Note: the PDK is modified. The flow below ran on IHP SG13G2 with a modified .lib file, in which the cells' delays, pin capacitances and power were randomly rescaled. The results are therefore not those of the original IHP SG13G2. The other PDK files (.lef, .gds, wire RC) are unchanged.

$ cat src/rtl/sdc_controller.sv
// Shutdown-circuit relay controller: supervises loop inputs and a watchdog heartbeat, and closes the relay on an activation edge.
// Optional feature: define SDC_BUTTON_DEBOUNCE_EN to filter both activation buttons with a counter debounce.
module sdc_controller #(
  parameter int N_LOOPS         = 4,
  parameter int CLOSE_DELAY     = 16,
  parameter int WD_TIMEOUT      = 1000,
  parameter int DEBOUNCE_CYCLES = 8
) (
  input  logic               Clk,
  input  logic               Power_on_Reset_n,
  input  logic               AS_close_SDC,
  input  logic               AS_driving_mode,
  input  logic               TS_Activation_Button_cockpit,
  input  logic               TS_Activation_Button_external,
  input  logic               Watchdog,
  input  logic [N_LOOPS-1:0] Shutdown_loop,
  input  logic               Fault_clear,
  output logic               To_SDC_relais,
  output logic               SDC_is_Ready,
  output logic [2:0]         SDC_state,
  output logic [N_LOOPS-1:0] Loop_fault
);
  localparam int SW  = N_LOOPS + 6;
  localparam int WDW = $clog2(WD_TIMEOUT + 1);
  localparam int CDW = $clog2(CLOSE_DELAY + 1);
  localparam logic [WDW-1:0] WD_MAX     = WDW'(WD_TIMEOUT);
  localparam logic [CDW-1:0] CLOSE_LAST = CDW'(CLOSE_DELAY - 1);

  typedef enum logic [2:0] {
    IDLE    = 3'd0,
    READY   = 3'd1,
    CLOSING = 3'd2,
    CLOSED  = 3'd3,
    FAULT   = 3'd4
  } state_t;

  // All asynchronous inputs share one two-stage synchroniser.
  logic [SW-1:0] raw_in;
  logic [SW-1:0] sync1_reg;
  logic [SW-1:0] sync2_reg;

  assign raw_in = {Shutdown_loop, Fault_clear, Watchdog, TS_Activation_Button_external,
                   TS_Activation_Button_cockpit, AS_driving_mode, AS_close_SDC};

  always_ff @(posedge Clk or negedge Power_on_Reset_n) begin
    if (!Power_on_Reset_n) begin
      sync1_reg <= '0;
      sync2_reg <= '0;
    end else begin
      sync1_reg <= raw_in;
      sync2_reg <= sync1_reg;
    end
  end

  logic               as_close_s;
  logic               mode_s;
  logic               wd_s;
  logic               fault_clear_s;
  logic [1:0]         btn_s;
  logic [N_LOOPS-1:0] loop_s;

  assign as_close_s    = sync2_reg[0];
  assign mode_s        = sync2_reg[1];
  assign btn_s         = sync2_reg[3:2];
  assign wd_s          = sync2_reg[4];
  assign fault_clear_s = sync2_reg[5];
  assign loop_s        = sync2_reg[SW-1:6];

  // Watchdog age counter; starts saturated so the heartbeat must be seen before READY.
  logic           wd_d_reg;
  logic [WDW-1:0] wd_cnt_reg;
  logic           wd_ok;

  always_ff @(posedge Clk or negedge Power_on_Reset_n) begin
    if (!Power_on_Reset_n) begin
      wd_d_reg   <= 1'b0;
      wd_cnt_reg <= WD_MAX;
    end else begin
      wd_d_reg <= wd_s;
      if (wd_s != wd_d_reg)
        wd_cnt_reg <= '0;
      else if (wd_cnt_reg != WD_MAX)
        wd_cnt_reg <= wd_cnt_reg + 1'b1;
    end
  end

  assign wd_ok = (wd_cnt_reg < WD_MAX);

  // btn_f[0] = cockpit, btn_f[1] = external.
  logic [1:0] btn_f;

`ifdef SDC_BUTTON_DEBOUNCE_EN
  localparam int DBW = $clog2(DEBOUNCE_CYCLES + 1);
  localparam logic [DBW-1:0] DB_LAST = DBW'(DEBOUNCE_CYCLES - 1);

  generate
    for (genvar gi = 0; gi < 2; gi++) begin : g_debounce
      logic [DBW-1:0] run_reg;
      logic           filt_reg;

      always_ff @(posedge Clk or negedge Power_on_Reset_n) begin
        if (!Power_on_Reset_n) begin
          run_reg  <= '0;
          filt_reg <= 1'b0;
        end else if (btn_s[gi] == filt_reg) begin
          run_reg <= '0;
        end else if (run_reg == DB_LAST) begin
          filt_reg <= btn_s[gi];
          run_reg  <= '0;
        end else begin
          run_reg <= run_reg + 1'b1;
        end
      end

      assign btn_f[gi] = filt_reg;
    end
  endgenerate
`else
  logic unused_debounce;
  assign unused_debounce = (DEBOUNCE_CYCLES > 0);
  assign btn_f = btn_s;
`endif

  logic act;
  logic act_d1_reg;
  logic act_rise;
  logic loop_ok;

  assign act      = mode_s ? btn_f[1] : btn_f[0];
  assign act_rise = act & ~act_d1_reg;
  assign loop_ok  = (&loop_s) & wd_ok;

  always_ff @(posedge Clk or negedge Power_on_Reset_n) begin
    if (!Power_on_Reset_n)
      act_d1_reg <= 1'b0;
    else
      act_d1_reg <= act;
  end

  state_t         state_reg;
  state_t         state_next;
  logic [CDW-1:0] close_cnt_reg;
  logic           relay_on;

  always_ff @(posedge Clk or negedge Power_on_Reset_n) begin
    if (!Power_on_Reset_n)
      state_reg <= IDLE;
    else
      state_reg <= state_next;
  end

  // Loop loss outranks a commanded open, which outranks close-delay expiry.
  always_comb begin
    state_next = state_reg;
    case (state_reg)
      IDLE:    if (loop_ok) state_next = READY;
      READY: begin
        if (!loop_ok)                     state_next = IDLE;
        else if (act_rise && as_close_s)  state_next = CLOSING;
      end
      CLOSING: begin
        if (!loop_ok)                        state_next = FAULT;
        else if (!as_close_s)                state_next = IDLE;
        else if (close_cnt_reg == CLOSE_LAST) state_next = CLOSED;
      end
      CLOSED: begin
        if (!loop_ok)         state_next = FAULT;
        else if (!as_close_s) state_next = IDLE;
      end
      FAULT:   if (fault_clear_s && loop_ok) state_next = IDLE;
      default: state_next = IDLE;
    endcase
  end

  always_ff @(posedge Clk or negedge Power_on_Reset_n) begin
    if (!Power_on_Reset_n)
      close_cnt_reg <= '0;
    else if (state_reg == CLOSING)
      close_cnt_reg <= close_cnt_reg + 1'b1;
    else
      close_cnt_reg <= '0;
  end

  assign relay_on = (state_reg == CLOSING) || (state_reg == CLOSED);

  always_ff @(posedge Clk or negedge Power_on_Reset_n) begin
    if (!Power_on_Reset_n)
      Loop_fault <= '0;
    else if (state_reg == FAULT && state_next == IDLE)
      Loop_fault <= '0;
    else if (relay_on)
      Loop_fault <= Loop_fault | ~loop_s;
  end

  assign To_SDC_relais = relay_on;
  assign SDC_is_Ready  = (state_reg == READY) || relay_on;
  assign SDC_state     = state_reg;

endmodule
$ cat config.mk
export PLATFORM = ihp-sg13g2
export DESIGN_NAME = sdc_controller
export DESIGN_NICKNAME = d
export VERILOG_FILES = /design/src/rtl/sdc_controller.sv
export SDC_FILE = /design/constraint.sdc
export NUM_CORES = 1
export LEC_CHECK = 0
export BUFFER_PORTS_ARGS = -buffer_cell sg13g2_buf_2
export CORE_MARGIN = 20
export CORE_UTILIZATION = 40
export DETAILED_ROUTE_END_ITERATION = 8
export GPL_TIMING_DRIVEN = 1
export LIB_FILES = /design/modified/sg13g2_stdcell_typ_1p20V_25C.lib
export SLEW_MARGIN = 15
export SYNTH_ARGS = -nofsm -noshare
export SYNTH_HDL_FRONTEND = slang
export SYNTH_SLANG_ARGS = --single-unit
$ cat constraint.sdc
create_clock -name Clk -period 2.25 [get_ports Clk]
set_clock_uncertainty 0.15 [all_clocks]
set_input_delay 0.225 -clock Clk [delete_from_list [all_inputs] [get_ports Clk]]
set_output_delay 0.225 -clock Clk [all_outputs]
set_load 0.01 [all_outputs]
$ cat ihp-sg13g2_excerpts/config.mk
# From ihp-sg13g2/config.mk (excerpt)
# A value set with ?= is a default, which the design's own settings replace.
export DONT_USE_CELLS += \
sg13g2_lgcp_1 \
sg13g2_sighold \
sg13g2_slgcp_1 \
sg13g2_dfrbp_2
export IO_PLACER_V ?= Metal2
export IO_PLACER_H ?= Metal3
export MIN_ROUTING_LAYER    ?= Metal2
export MAX_ROUTING_LAYER    ?= Metal5
$ cat ihp-sg13g2_excerpts/tech.lef
# From ihp-sg13g2/lef/sg13g2_tech.lef (excerpt)
LAYER Metal2
  TYPE ROUTING ;
  DIRECTION VERTICAL ;
  PITCH 0.48 ;
  WIDTH 0.20 ;
END Metal2
LAYER Metal3
  TYPE ROUTING ;
  DIRECTION HORIZONTAL ;
  PITCH 0.42 ;
  WIDTH 0.20 ;
END Metal3
LAYER Metal4
  TYPE ROUTING ;
  DIRECTION VERTICAL ;
  PITCH 0.48 ;
  WIDTH 0.20 ;
END Metal4
LAYER Metal5
  TYPE ROUTING ;
  DIRECTION HORIZONTAL ;
  PITCH 0.42 ;
  WIDTH 0.20 ;
END Metal5
# From ihp-sg13g2/lef/sg13g2_stdcell.lef (excerpt)
SITE CoreSite
  CLASS CORE ;
  SIZE 0.48 BY 3.78 ;
END CoreSite
$ cat ihp-sg13g2_excerpts/setRC.tcl
# From ihp-sg13g2/setRC.tcl (excerpt)
# kohm/um and pF/um, for estimates until the routed wires are extracted.
set_layer_rc -layer Metal2 -resistance 2.53519E-03 -capacitance 1.69121E-04
set_layer_rc -layer Metal3 -resistance 1.54329E-03 -capacitance 1.82832E-04
set_layer_rc -layer Metal4 -resistance 6.31424E-04 -capacitance 1.66454E-04
set_layer_rc -layer Metal5 -resistance 6.84051E-04 -capacitance 8.57431E-05
set_wire_rc -signal -resistance 2.07259E-03 -capacitance 1.73072E-04
set_wire_rc -clock -resistance 2.48603E-03 -capacitance 1.44812E-04
$ cat ihp-sg13g2_excerpts/modified/cells.lib
/* Modified .lib (not the original IHP SG13G2 values) */
/* An excerpt, not the whole library; the values are the modified ones that the flow read. Cells:
   for some kinds of gate, the type with the most total area after synthesis (run 1). It also covers
   part of the worst setup path after synthesis (run 1). Some of that path's arcs have their delay
   table, with only the index points near the path's slews and loads. Where several tables fit an
   arc's edges, the slowest sets its delay; tables that set no delay on this path are left out. The
   other tables are samples, cut to their first index points. Other cells, attributes and tables are
   omitted. */
/* /design/modified/sg13g2_stdcell_typ_1p20V_25C.lib (modified) */
library (sg13g2_stdcell_typ_1p20V_25C) {
  delay_model : table_lookup;
  capacitive_load_unit (1,pf);
  leakage_power_unit : "1pW";
  time_unit : "1ns";
  voltage_unit : "1V";
  nom_voltage : 1.2;
  power_lut_template (POWER_7x7ds1) {
    variable_1 : input_transition_time;
    variable_2 : total_output_net_capacitance;
  }
  lu_table_template (TIMING_DELAY_7x7ds1) {
    variable_1 : input_net_transition;
    variable_2 : total_output_net_capacitance;
  }
  power_lut_template (passive_POWER_7x1ds1) {
    variable_1 : input_transition_time;
  }
  cell (sg13g2_a21oi_1) {
    area : 9.072;
    cell_leakage_power : 198.045;
    pin (Y) {
      direction : "output";
      function : "!((A1*A2)+B1)";
      max_capacitance : 0.3;
      timing () {
        related_pin : "A1";
        timing_sense : negative_unate;
        timing_type : combinational;
        cell_rise (TIMING_DELAY_7x7ds1) {
          index_1 ("0.0186, 0.0966, 0.174");
          index_2 ("0.001, 0.0234");
          values ( \
            "0.041281, 0.157259", \
            "0.0639301, 0.185823", \
            "0.0763282, 0.209838" \
          );
        }
      }
    }
    pin (A1) {
      direction : "input";
      capacitance : 0.00316462;
      rise_capacitance : 0.00313522;
      fall_capacitance : 0.00319402;
    }
    pin (A2) {
      direction : "input";
      capacitance : 0.00320196;
      rise_capacitance : 0.00325061;
      fall_capacitance : 0.00315332;
    }
    pin (B1) {
      direction : "input";
      capacitance : 0.0030222;
      rise_capacitance : 0.00309624;
      fall_capacitance : 0.00294818;
    }
  }
  cell (sg13g2_dfrbpq_1) {
    area : 48.9888;
    cell_leakage_power : 423.728;
    pin (Q) {
      direction : "output";
      function : "IQ";
      max_capacitance : 0.3;
      timing () {
        related_pin : "CLK";
        timing_sense : non_unate;
        timing_type : rising_edge;
        cell_rise (TIMING_DELAY_7x7ds1) {
          index_1 ("0.0186, 0.0966");
          index_2 ("0.001, 0.0234, 0.039");
          values ( \
            "0.182885, 0.259221, 0.3099", \
            "0.226843, 0.303851, 0.354667" \
          );
        }
      }
    }
    pin (CLK) {
      direction : "input";
      capacitance : 0.00337901;
      rise_capacitance : 0.00362261;
      fall_capacitance : 0.00309481;
      internal_power () {
        rise_power (passive_POWER_7x1ds1) {
          index_1 ("0.0186, 0.0966, 0.174");
          values ( \
            "0.00972118, 0.00938124, 0.00940447" \
          );
        }
      }
    }
    pin (D) {
      direction : "input";
      capacitance : 0.00173194;
      rise_capacitance : 0.00171963;
      fall_capacitance : 0.00174426;
    }
    pin (RESET_B) {
      direction : "input";
      capacitance : 0.00620573;
      rise_capacitance : 0.00621784;
      fall_capacitance : 0.00619562;
    }
    ff (IQ,IQN) {
      clear : "RESET_B'";
      clocked_on : "CLK";
      next_state : "D";
    }
  }
  cell (sg13g2_inv_1) {
    area : 5.4432;
    cell_leakage_power : 102.065;
    pin (Y) {
      direction : "output";
      function : "!(A)";
      max_capacitance : 0.3;
      timing () {
        related_pin : "A";
        timing_sense : negative_unate;
        timing_type : combinational;
        cell_rise (TIMING_DELAY_7x7ds1) {
          index_1 ("0.0186, 0.0966");
          index_2 ("0.001, 0.0234");
          values ( \
            "0.0242663, 0.100178", \
            "0.0470034, 0.150307" \
          );
        }
      }
    }
    pin (A) {
      direction : "input";
      capacitance : 0.0025807;
      rise_capacitance : 0.00262728;
      fall_capacitance : 0.00253414;
    }
  }
  cell (sg13g2_mux2_1) {
    area : 18.144;
    cell_leakage_power : 428.63;
    pin (X) {
      direction : "output";
      function : "(!S*A0)+(S*A1)";
      max_capacitance : 0.3;
      timing () {
        related_pin : "A0";
        timing_sense : positive_unate;
        timing_type : combinational;
        cell_rise (TIMING_DELAY_7x7ds1) {
          index_1 ("0.0186, 0.0966");
          index_2 ("0.001, 0.0234");
          values ( \
            "0.093315, 0.176728", \
            "0.135262, 0.219067" \
          );
        }
      }
    }
    pin (A0) {
      direction : "input";
      capacitance : 0.00233566;
      rise_capacitance : 0.00237133;
      fall_capacitance : 0.00229999;
    }
    pin (A1) {
      direction : "input";
      capacitance : 0.00242307;
      rise_capacitance : 0.0024586;
      fall_capacitance : 0.00238755;
    }
    pin (S) {
      direction : "input";
      capacitance : 0.00424226;
      rise_capacitance : 0.00428114;
      fall_capacitance : 0.00420339;
    }
  }
  cell (sg13g2_nand2_1) {
    area : 7.2576;
    cell_leakage_power : 132.43;
    pin (Y) {
      direction : "output";
      function : "!(A*B)";
      max_capacitance : 0.3;
      timing () {
        related_pin : "B";
        timing_sense : negative_unate;
        timing_type : combinational;
        cell_fall (TIMING_DELAY_7x7ds1) {
          index_1 ("0.0186, 0.0966");
          index_2 ("0.001, 0.0234");
          values ( \
            "0.0361127, 0.13202", \
            "0.0614852, 0.170012" \
          );
        }
      }
    }
    pin (A) {
      direction : "input";
      capacitance : 0.00346312;
      rise_capacitance : 0.00351317;
      fall_capacitance : 0.00341306;
    }
    pin (B) {
      direction : "input";
      capacitance : 0.00357374;
      rise_capacitance : 0.00371524;
      fall_capacitance : 0.00343224;
    }
  }
  cell (sg13g2_nand3_1) {
    area : 9.072;
    pin (Y) {
      direction : "output";
      function : "!(A*B*C)";
      max_capacitance : 0.3;
      timing () {
        related_pin : "B";
        timing_sense : negative_unate;
        timing_type : combinational;
        cell_fall (TIMING_DELAY_7x7ds1) {
          index_1 ("0.0186, 0.0966");
          index_2 ("0.0234, 0.039");
          values ( \
            "0.194302, 0.290093", \
            "0.229757, 0.326031" \
          );
        }
      }
    }
    pin (A) {
      direction : "input";
      capacitance : 0.00345572;
      rise_capacitance : 0.00349889;
      fall_capacitance : 0.00341256;
    }
    pin (B) {
      direction : "input";
      capacitance : 0.00361139;
      rise_capacitance : 0.00373789;
      fall_capacitance : 0.00348488;
    }
    pin (C) {
      direction : "input";
      capacitance : 0.003575;
      rise_capacitance : 0.0037203;
      fall_capacitance : 0.00342971;
    }
  }
  cell (sg13g2_nor2_1) {
    area : 7.2576;
    cell_leakage_power : 98.679;
    pin (Y) {
      direction : "output";
      function : "!(A+B)";
      max_capacitance : 0.3;
      internal_power () {
        related_pin : "B";
        rise_power (POWER_7x7ds1) {
          index_1 ("0.0186, 0.0966");
          index_2 ("0.001, 0.0234, 0.039");
          values ( \
            "0.00135263, 0.00160562, 0.00160714", \
            "0.00130212, 0.00145224, 0.00147375" \
          );
        }
      }
    }
    pin (A) {
      direction : "input";
      capacitance : 0.00334475;
      rise_capacitance : 0.0033134;
      fall_capacitance : 0.0033761;
    }
    pin (B) {
      direction : "input";
      capacitance : 0.00321097;
      rise_capacitance : 0.00329205;
      fall_capacitance : 0.00312987;
    }
  }
  cell (sg13g2_nor4_2) {
    area : 21.7728;
    pin (Y) {
      direction : "output";
      function : "!(A+B+C+D)";
      max_capacitance : 0.6;
      timing () {
        related_pin : "C";
        timing_sense : negative_unate;
        timing_type : combinational;
        cell_rise (TIMING_DELAY_7x7ds1) {
          index_1 ("0.174, 0.3294");
          index_2 ("0.001, 0.0468");
          values ( \
            "0.0996208, 0.316857", \
            "0.116969, 0.35426" \
          );
        }
      }
    }
    pin (A) {
      direction : "input";
      capacitance : 0.00633477;
      rise_capacitance : 0.00626159;
      fall_capacitance : 0.00640794;
    }
    pin (B) {
      direction : "input";
      capacitance : 0.00628888;
      rise_capacitance : 0.00626979;
      fall_capacitance : 0.00630795;
    }
    pin (C) {
      direction : "input";
      capacitance : 0.00623927;
      rise_capacitance : 0.00627017;
      fall_capacitance : 0.00620837;
    }
    pin (D) {
      direction : "input";
      capacitance : 0.00608737;
      rise_capacitance : 0.00629055;
      fall_capacitance : 0.00588419;
    }
  }
  cell (sg13g2_o21ai_1) {
    area : 9.072;
    cell_leakage_power : 203.89;
    pin (Y) {
      direction : "output";
      function : "!((A1+A2)*B1)";
      max_capacitance : 0.3;
      timing () {
        related_pin : "A1";
        timing_sense : negative_unate;
        timing_type : combinational;
        cell_rise (TIMING_DELAY_7x7ds1) {
          index_1 ("0.0186, 0.0966, 0.174");
          index_2 ("0.001, 0.0234");
          values ( \
            "0.0842203, 0.28177", \
            "0.120139, 0.3226", \
            "0.143494, 0.357544" \
          );
        }
      }
    }
    pin (A1) {
      direction : "input";
      capacitance : 0.00333783;
      rise_capacitance : 0.00342954;
      fall_capacitance : 0.00324613;
    }
    pin (A2) {
      direction : "input";
      capacitance : 0.00330719;
      rise_capacitance : 0.00349226;
      fall_capacitance : 0.00312212;
    }
    pin (B1) {
      direction : "input";
      capacitance : 0.00317753;
      rise_capacitance : 0.00326662;
      fall_capacitance : 0.00308844;
    }
  }
  cell (sg13g2_or3_1) {
    area : 12.7008;
    cell_leakage_power : 152.404;
    pin (X) {
      direction : "output";
      function : "(A+B+C)";
      max_capacitance : 0.3;
      timing () {
        related_pin : "A";
        timing_sense : positive_unate;
        timing_type : combinational;
        cell_rise (TIMING_DELAY_7x7ds1) {
          index_1 ("0.0186, 0.0966");
          index_2 ("0.001, 0.0234, 0.039");
          values ( \
            "0.050354, 0.103114, 0.137207", \
            "0.0822448, 0.135312, 0.169375" \
          );
        }
      }
    }
    pin (A) {
      direction : "input";
      capacitance : 0.00290554;
      rise_capacitance : 0.00291739;
      fall_capacitance : 0.0028937;
    }
    pin (B) {
      direction : "input";
      capacitance : 0.00283095;
      rise_capacitance : 0.00287211;
      fall_capacitance : 0.00278979;
    }
    pin (C) {
      direction : "input";
      capacitance : 0.00269145;
      rise_capacitance : 0.00279932;
      fall_capacitance : 0.00258359;
    }
  }
  cell (sg13g2_xnor2_1) {
    area : 14.5152;
    cell_leakage_power : 220.087;
    pin (Y) {
      direction : "output";
      function : "!(A^B)";
      max_capacitance : 0.3;
      timing () {
        related_pin : "B";
        timing_sense : positive_unate;
        timing_type : combinational;
        when : "A";
        cell_rise (TIMING_DELAY_7x7ds1) {
          index_1 ("0.0966, 0.174");
          index_2 ("0.001, 0.0234, 0.039");
          values ( \
            "0.106351, 0.178782, 0.22458", \
            "0.12898, 0.202358, 0.248376" \
          );
        }
      }
      internal_power () {
        related_pin : "B";
        rise_power (POWER_7x7ds1) {
          index_1 ("0.0186, 0.0966");
          index_2 ("0.001, 0.0234");
          values ( \
            "0.00564781, 0.00562434", \
            "0.0054084, 0.00552034" \
          );
        }
      }
    }
    pin (A) {
      direction : "input";
      capacitance : 0.0047223;
      rise_capacitance : 0.00475018;
      fall_capacitance : 0.00469442;
    }
    pin (B) {
      direction : "input";
      capacitance : 0.00427418;
      rise_capacitance : 0.00429207;
      fall_capacitance : 0.00425629;
    }
  }
}
Results with the modified .lib:
## After elaboration in Yosys (flattened, before gate mapping)

Cells that the tools add are included.

- Output and inout port bits: 9
- Logic and storage cells: 49
- Bits of input ports: 12
- Flip-flop bits (word level): 44

- Reductions and logical operators: 10
- $add $sub $neg: 2
- Bitwise gates (word level): 5
- Equality and inequality tests: 7
- Multiplexer cells: 16
- $lt $le $gt $ge: 1

Operators by type and width:

| operator | number |
|---|---|
| $mux 3 | 9 |
| $mux 10 | 2 |
| $pmux 3 s5 | 1 |
| $add 10x1->10 const B | 1 |
| $lt 10x10->1 const B | 1 |
| $ne 10x10->1 const B | 1 |
| $mux 4 | 2 |
| $eq 3x2->1 const B | 2 |
| $logic_not 3->1 | 2 |
| $add 5x1->5 const B | 1 |
| $eq 5x4->1 const B | 1 |
| $mux 5 | 1 |
| $not 4->4 | 1 |
| $or 4x4->4 | 1 |
| $reduce_and 4->1 | 1 |
| $reduce_bool 2->1 | 2 |
| $eq 3x1->1 const B | 1 |
| $eq 3x3->1 const B | 1 |
| $logic_and 1x1->1 | 3 |
| $and 1x1->1 | 2 |
| $logic_or 1x1->1 | 2 |
| $mux 1 | 1 |
| $ne 1x1->1 | 1 |
| $not 1->1 | 1 |

## Longest topological paths before layout

Gate-level depths: netlist (run 1).

- Depth after elaboration: 9
- Mapped depth: 4
- Mapped depth without buffers: 4

## Worst setup path after synthesis (run 1)

Ideal clock, no wire load.

- Kind: register -> register
- Start point: register wd_cnt_reg[0]
- End point: register wd_cnt_reg[9]
- Required time: 1.948 ns
- Buffers on the path: 0
- Clock period less this slack: 1.072 ns
- Slack: 1.178 ns
- Arrival: 0.769 ns
- Cell stages (with the launch flop): 5
- Cell sequence: dfrbpq_1 -> nand3_1 -> nor4_2 -> xnor2_1 -> nand2_1

- Word-level cells in the longest chain between the ends: 3
- Elaborated cells on any way between the ends: 5
- Classes of those cells: add/sub: 1; eq/ne: 1; mux: 2; reduce/logical: 1

Ends and longest elaborated chain:

| item | line | RTL |
|---|---|---|
| from (decl) | 71 | `logic [WDW-1:0] wd_cnt_reg;` |
| from (signal assigned) | 83 | `wd_cnt_reg <= wd_cnt_reg + 1'b1;` |
| $add 10x1->10 | 83 |  |
| $mux 10 | 82 | `else if (wd_cnt_reg != WD_MAX)` |
| $mux 10 | 80 | `if (wd_s != wd_d_reg)` |

Parallel ways exist; a longest one is shown, timed or not. The select of a mux whose other input is x is not followed.
A chain may end at the register's enable or synchronous reset.

## The excerpt's cells in the synthesized netlist (run 1)

Instances and area:

| library cell | number | area of all instances (µm²) |
|---|---|---|
| dfrbpq_1 | 44 | 2,155.5 |
| nor2_1 | 16 | 116.1 |
| xnor2_1 | 5 | 72.6 |
| a21oi_1 | 7 | 63.5 |
| inv_1 | 9 | 49.0 |
| nand2_1 | 6 | 43.5 |
| nor4_2 | 2 | 43.5 |
| nand3_1 | 3 | 27.2 |
| o21ai_1 | 3 | 27.2 |
| or3_1 | 2 | 25.4 |
| mux2_1 | 1 | 18.1 |
| types not in the excerpt (11) | 31 | 342.9 |
| total | 129 | 2,984.7 |

## Worst setup path after synthesis (run 1), arc by arc

Ideal clock, no wire load.

- Kind: register -> register
- Launch clock arrival: 0.0000 ns

Arcs:

| library cell | timing arc | transitions | slew at the input (ns) | fanout | output load (pF) | arc delay (ns) |
|---|---|---|---|---|---|---|
| dfrbpq_1 | CLK to Q | rise to rise | 0.0000 | 4 | 0.0145 | 0.2182 |
| nand3_1 | B to Y | rise to fall | 0.0806 | 6 | 0.0256 | 0.2358 |
| nor4_2 | C to Y | fall to rise | 0.2369 | 2 | 0.0072 | 0.1369 |
| xnor2_1 | B to Y | rise to rise | 0.1097 | 1 | 0.0037 | 0.1190 |
| nand2_1 | B to Y | rise to fall | 0.0798 | 1 | 0.0017 | 0.0596 |

- Arrival: 0.7695 ns
- Required time: 1.9477 ns
- Slack: 1.1782 ns

Results with the modified .lib:
==> impl_metrics.csv, run 1 <==
group,metric,value,unit
cells_and_area,layout-drive-gt1-share,20.7,%
routing,via_per_inst,5.62,
synthesis,synth-seq-cells,44,
clock_tree,cts_made_buffers,9,
run,drv_cap,0,
run_status,status,"completed",
synthesis,synth_compound_area_share,3.83,%
clock_tree,cts-root-to-sink-buffers,2,
synthesis,synthSimpleGateAreaFrac,16.8,%
critical_path,timing.critical_path.required,2.16,ns
critical_path,path_max_fanout,8,
global_routing,grt_first_pass_wirelength,6.52,mm
clock_tree,worst_setup_hold_path_clk_slew,0.06,ns
timing,pins_over_their_fanout_limit,0,
routing,drt_pass1_iterations,4,
routing,drt.antenna.violating_nets,0,
global_routing,largest_net_degree_at_the_start_of_global_routing,9,
cells_and_area,regArea,0.00216,mm²
timing,grt_setup_unrepaired,"false",
timing,timing.slew.headroom,86.8,%
critical_path,crit_type,"in2async",
synthesis,combinational_family_with_the_most_area_after_synthesis,"simple AND/OR/NAND/NOR gates",
cells_and_area,layout_commonest_cell,"sg13g2_dfrbpq_1",
routing,number_of_vias_in_the_routed_layout,1006,
hold_path,holdCritPathClass,"reg2reg",
synthesis,post_synth.cell_area_avg,23.1,µm²
clock_tree,post-cts-setup-buffer-count,0,
power,leakage,247,nW
critical_path,reg2reg_slack,1.05,ns
clock_tree,ctsHoldBuffers,11,
cells_and_area,filler_cell_count,399,
clock_tree,cts_tree,"done",
global_routing,first_global_vias,1120,
timing,setup_total_negative_slack,0,ns
routing,post_drt_wl_per_cell,21.6,µm
cells_and_area,most_frequent_cells_in_the_layout,"44 x sg13g2_dfrbpq_1, 25 x sg13g2_buf_2, 16 x sg13g2_nor2_1",
clock_tree,root_buffer,"sg13g2_buf_4",
critical_path,cp_num_buf_inv,4,
floorplanning,taps,0,
timing,timing_hold_violations_final,0,
cells_and_area,area.growth.synth_to_final,19.2,%
floorplanning,floorplan.initialDensity,41.8,%
floorplanning,core-area,0.00715,mm²
synthesis,synth.area.mux_share,0.608,%
cells_and_area,antennaDiodeCount,0,
routing,drc,0,
timing,finalHoldWorstSlack,0.0824,ns
cells_and_area,final_net_count,189,
timing,finalSetupViolations,0,
timing,timing.fmax,0.709,GHz
cells_and_area,multi_input_comb_area,780,µm²
timing,final_critical_delay_including_setup_and_external_delays,1.41,ns
floorplanning,floorplan.die_area,0.0160,mm²
routing,route.final.wire_length,3.87,mm
placement,finalWeightedCongestion,0.490,
critical_path,top_cell_by_count_worst_path,"sg13g2_buf_2",
synthesis,area_share_of_xor_xnor_cells_in_the_synthesized_design,4.86,%
clock_tree,clkLatencyLatePin,0.31,ns
critical_path,cpPeakStageDelay,0.44,ns
critical_path,critical_path_cell_by_cell,"dlygate4sd3_1 -> buf_2 -> buf_2 -> buf_1",
synthesis,synth.net_count,141,
clock_tree,clkSinkCount,44,
global_routing,antenna_found_initial,0,
critical_path,worst_path_max_delay_cell,"sg13g2_dlygate4sd3_1",
floorplanning,fp.dieH,126,µm
clock_tree,h-tree-depth,3,
global_routing,grt_overflow,0,
synthesis,syn_area,0.00298,mm²
clock_tree,cts_repair_resize_count,0,
critical_path,type_of_origin_of_the_critical_path,"primary input",
placement,placement.io_buffers,20,
floorplanning,std_cell_rows,22,
timing,finalCritPeriodShare,62.7,%
critical_path,cp_data_arrival_time,1.32,ns
power,power.density,378,mW/mm²
global_routing,globalRouteTotalUtil,3.78,%
timing,final_max_slew_viol_count,0,
floorplanning,i_o_pins,21,
power,worst_ir_drop_vdd,1910,µV
placement,detailed_place_hpwl,2.81,mm
synthesis,synth.distinct_cells,22,
synthesis,ys_warn_count,1,
floorplanning,die_width,126,µm
synthesis,synth_seq_area_share,72.2,%
synthesis,post_synth_inst_count,129,
critical_path,crit_path_end_kind,"asynchronous set/reset pin",
routing,detail_route.iter0.violations,16,
timing,tightest_slew,0.332,ns
critical_path,critical-path-top-delay-family,"buffers and inverters",
cell type report:
| class | instances | share of cell area [%] |
|---|---|---|
| flip-flops and latches | 44 | 60.6 |
| multi-input cells | 76 | 21.9 |
| repair buffers | 37 | 11.4 |
| clock buffers | 13 | 4.69 |
| inverters | 9 | 1.38 |
cell families after synthesis:
kind of cell,count (synthesis)
simple gates,53
flops,44
compound gates,12
xor+xnor,10
buf+inv,9
mux,1
synthesized netlist by cell type:
cell	count	area, µm²
sg13g2_xor2_1	5	72.6
sg13g2_o21ai_1	3	27.2
sg13g2_nor2_1	16	116
sg13g2_xnor2_1	5	72.6
sg13g2_a21o_1	1	12.7
sg13g2_nand4_1	2	21.8
sg13g2_nor3_1	3	27.2
sg13g2_nand3_1	3	27.2
sg13g2_a22oi_1	1	10.8
sg13g2_mux2_1	1	18.1
sg13g2_nor4_2	2	43.5
sg13g2_or3_2	1	14.5
sg13g2_nor2b_1	4	36.3
sg13g2_nand3b_1	3	38.1
sg13g2_or3_1	2	25.4
sg13g2_nand2_1	6	43.5
sg13g2_a21oi_1	7	63.5
sg13g2_dfrbpq_1	44	2160
sg13g2_nand2b_1	4	36.3
sg13g2_or2_1	2	18.1
sg13g2_nor4_1	5	54.4
sg13g2_inv_1	9	49.0
per-stage QoR:
step	instance area [µm²]	power, mW	instances	util (%)	setup WS (ns)
floorplan	2980	0.964	129	-	1.18
CTS	3560	1.36	179	49.8	0.843
global placement	3210	0.988	155	44.9	1.02
detailed placement	3210	0.989	155	44.9	0.982
finish	3560	1.34	179	49.8	0.839
global route	3560	1.40	179	49.8	0.766
metal layers:
metal	up-vias	track usage [%]	wire [µm]	share of wire, %
Metal1	566	-	-	-
Metal2	430	10.0	2240	58
Metal5	-	0	0	0
Metal3	10	5.66	1600	41
Metal4	0	0	30	0.78
report_power, final:
group / switching [mW] / internal, mW
clock: 0.184 / 0.175
combinational: 0.0246 / 0.0239
sequential: 0.0109 / 0.926
total: 0.219 / 1.12
worst paths after layout:
check                      cells after the start        startpoint            end
max reg2reg                                    4     wd_cnt_reg[1]  wd_cnt_reg[8]
min reg2reg                                    0      sync1_reg[2]   sync2_reg[2]
min in group asynchronous                      2  Power_on_Reset_n  wd_cnt_reg[3]
max in group Clk                               2      SDC_state[1]  To_SDC_relais
max                                            4  Power_on_Reset_n   sync2_reg[8]
min                                            0      sync1_reg[2]   sync2_reg[2]
worst register-to-register path, stage delays in order (launching register included):
cell and delay (ns):
sg13g2_dfrbpq_1 0.27, sg13g2_nand3_1 0.29, sg13g2_nor4_1 0.20, sg13g2_nor2b_1 0.05
sg13g2_or3_2 0.12
Note: power is estimated with default switching activity, not from simulation.
==> run 2: changes to the inputs <==
Clock period 2.25 ns to 1.2 ns, I/O delays scaled along.
Results with the modified .lib:
==> run 2 against run 1 <==
- combinational power up 110%
- power rose by 88%
- via count grew 5.7%
- routed wire length increased by 2.7%
- non-clock buffer count up 6
- die area is the same
- critical path type is now reg2reg
- critical endpoint is now wd_cnt_reg[8]
==> impl_metrics.csv, run 2 (synthesis results as in run 1) <==
group,metric,value,unit
clock_tree,cts-root-to-sink-buffers,2,
critical_path,worstReg2RegEnd,"wd_cnt_reg[8]",
routing,drt_pass1_iterations,4,
cells_and_area,layout-drive-gt1-share,23.8,%
hold_path,holdCritPathClass,"in2async",
timing,grt_setup_unrepaired,"false",
routing,post_drt_wl_per_cell,21.5,µm
critical_path,crit_type,"reg2reg",
global_routing,grt_first_pass_wirelength,6.66,mm
critical_path,rr_startpoint,"wd_cnt_reg[1]",
routing,route.final.wire_length,3.97,mm
cells_and_area,final_core_utilization,51.3,%
placement,numPlacedInstances,156,
clock_tree,h-tree-depth,3,
timing,worst_slack,0.0747,ns
placement,finalWeightedCongestion,0.489,
critical_path,cp_data_arrival_time,1.15,ns
floorplanning,floorplan.die_area,0.0160,mm²
power,power.density,689,mW/mm²
run,drv_cap,0,
power,worst_ir_drop_vdd,11500,µV
floorplanning,std_cell_rows,22,
critical_path,worst_r2r_path_depth,5,
global_routing,metal2_usage,11.2,%
clock_tree,worst_setup_hold_path_clk_slew,0.06,ns
timing,pins_over_their_fanout_limit,0,
critical_path,crit_path_end_kind,"flip-flop",
routing,drc,0,
clock_tree,cts_made_buffers,9,
critical_path,timing.critical_path.required,1.23,ns
timing,final_max_slew_viol_count,0,
timing,finalSetupViolations,0,
cells_and_area,final_net_count,195,
timing,timing.fmax,0.889,GHz
run_status,status,"completed",
timing,final_critical_delay_including_setup_and_external_delays,1.13,ns
cells_and_area,area.growth.synth_to_final,22.9,%
global_routing,use_metal4,0,%
clock_tree,clkSinkCount,44,
floorplanning,core-area,0.00715,mm²
routing,via_per_inst,5.75,
cells_and_area,layout_commonest_cell,"sg13g2_dfrbpq_1",
timing,finalCritPeriodShare,93.8,%
clock_tree,clkLatencyLatePin,0.31,ns
floorplanning,i_o_pins,21,
global_routing,global_route.usage.metal3,5.14,%
placement,placement.io_buffers,20,
placement,placedInstanceArea,0.00327,mm²
cells_and_area,antennaDiodeCount,0,
placement,dp_slack,0.0279,ns
floorplanning,fp.dieH,126,µm
timing,timing_hold_violations_final,0,
critical_path,type_of_origin_of_the_critical_path,"flip-flop",
power,leakage,240,nW
global_routing,antenna_found_initial,0,
cells_and_area,filler_cell_count,399,
floorplanning,floorplan.initialDensity,41.8,%
critical_path,path_max_fanout,6,
timing,timing.slew.headroom,86.7,%
clock_tree,root_buffer,"sg13g2_buf_4",
timing,tightest_slew,0.334,ns
routing,detail_route.iter0.violations,30,
cells_and_area,cell_count_final_fillers_out,185,
timing,finalHoldWorstSlack,0.0445,ns
critical_path,reg2reg_slack,0.07,ns
cells_and_area,final_area,0.00367,mm²
clock_tree,cts_tree,"done",
floorplanning,taps,0,
global_routing,first_global_vias,1095,
routing,drt.antenna.violating_nets,0,
global_routing,grt_overflow,0,
cells_and_area,most_frequent_cells_in_the_layout,"43 x sg13g2_dfrbpq_1, 25 x sg13g2_buf_2, 16 x sg13g2_nor2_1",
power,finalPower,2.53,mW
global_routing,globalRouteTotalUtil,3.88,%
placement,detailed_place_hpwl,2.90,mm
floorplanning,die_width,126,µm
global_routing,largest_net_degree_at_the_start_of_global_routing,9,
global_routing,grt.busiest_layer,"Metal2",
routing,number_of_vias_in_the_routed_layout,1063,
timing,setup_total_negative_slack,0,ns
## run 2: cell types whose count changed in the layout (fill, tap and decap cells not counted), sizes merged
cell | before | now
buf | 39 | 45
## run 2: layer usage
metal / part of all wire (%) / routed length (µm) / vias to the layer above
Metal5: 0.025 / 1 / -
Metal4: 2.0 / 81 / 2
Metal3: 38 / 1530 / 15
Metal2: 59 / 2360 / 460
Metal1: - / - / 586
## run 2: worst max-delay path, cell delays in order (launching register included)
cell and delay (ns):
sg13g2_dfrbpq_1 0.27, sg13g2_nand3_1 0.11, sg13g2_buf_4 0.14, sg13g2_nor4_1 0.16, sg13g2_nor2b_1 0.05, sg13g2_or3_2 0.12
## run 2: how the worst max path moves through the flow
stage,from,endpoint
3_5_place_dp,wd_cnt_reg[0],wd_cnt_reg[9]
6_report,wd_cnt_reg[1],wd_cnt_reg[8]
3_3_place_gp,wd_cnt_reg[0],wd_cnt_reg[9]
5_1_grt,SDC_state[1],SDC_is_Ready
4_1_cts,wd_cnt_reg[2],wd_cnt_reg[8]
2_1_floorplan,wd_cnt_reg[0],wd_cnt_reg[9]
## run 2: layout make-up
cell class	instances	area, µm²	share of cell area, %
Multi-Input combinational cell	76	787	21.5
Clock buffer	13	167	4.55
Inverter	9	49.0	1.34
Sequential cell	44	2160	58.8
Timing Repair Buffer	43	506	13.8
## run 2: report_power, final
group | switching (mW) | internal (mW) | total, mW
combinational | 0.0480 | 0.0527 | 0.101
clock | 0.339 | 0.327 | 0.667
sequential | 0.0204 | 1.74 | 1.76
total | 0.408 | 2.12 | 2.53
## run 2: timing repair
item	4_1_cts	5_1_grt
resized for setup	1	3
cloned	0	0
setup buffers	1	4
pin swaps	0	3
endpoints found under the hold margin	14	0
hold buffers	11	0
endpoints found under the setup margin	1	11
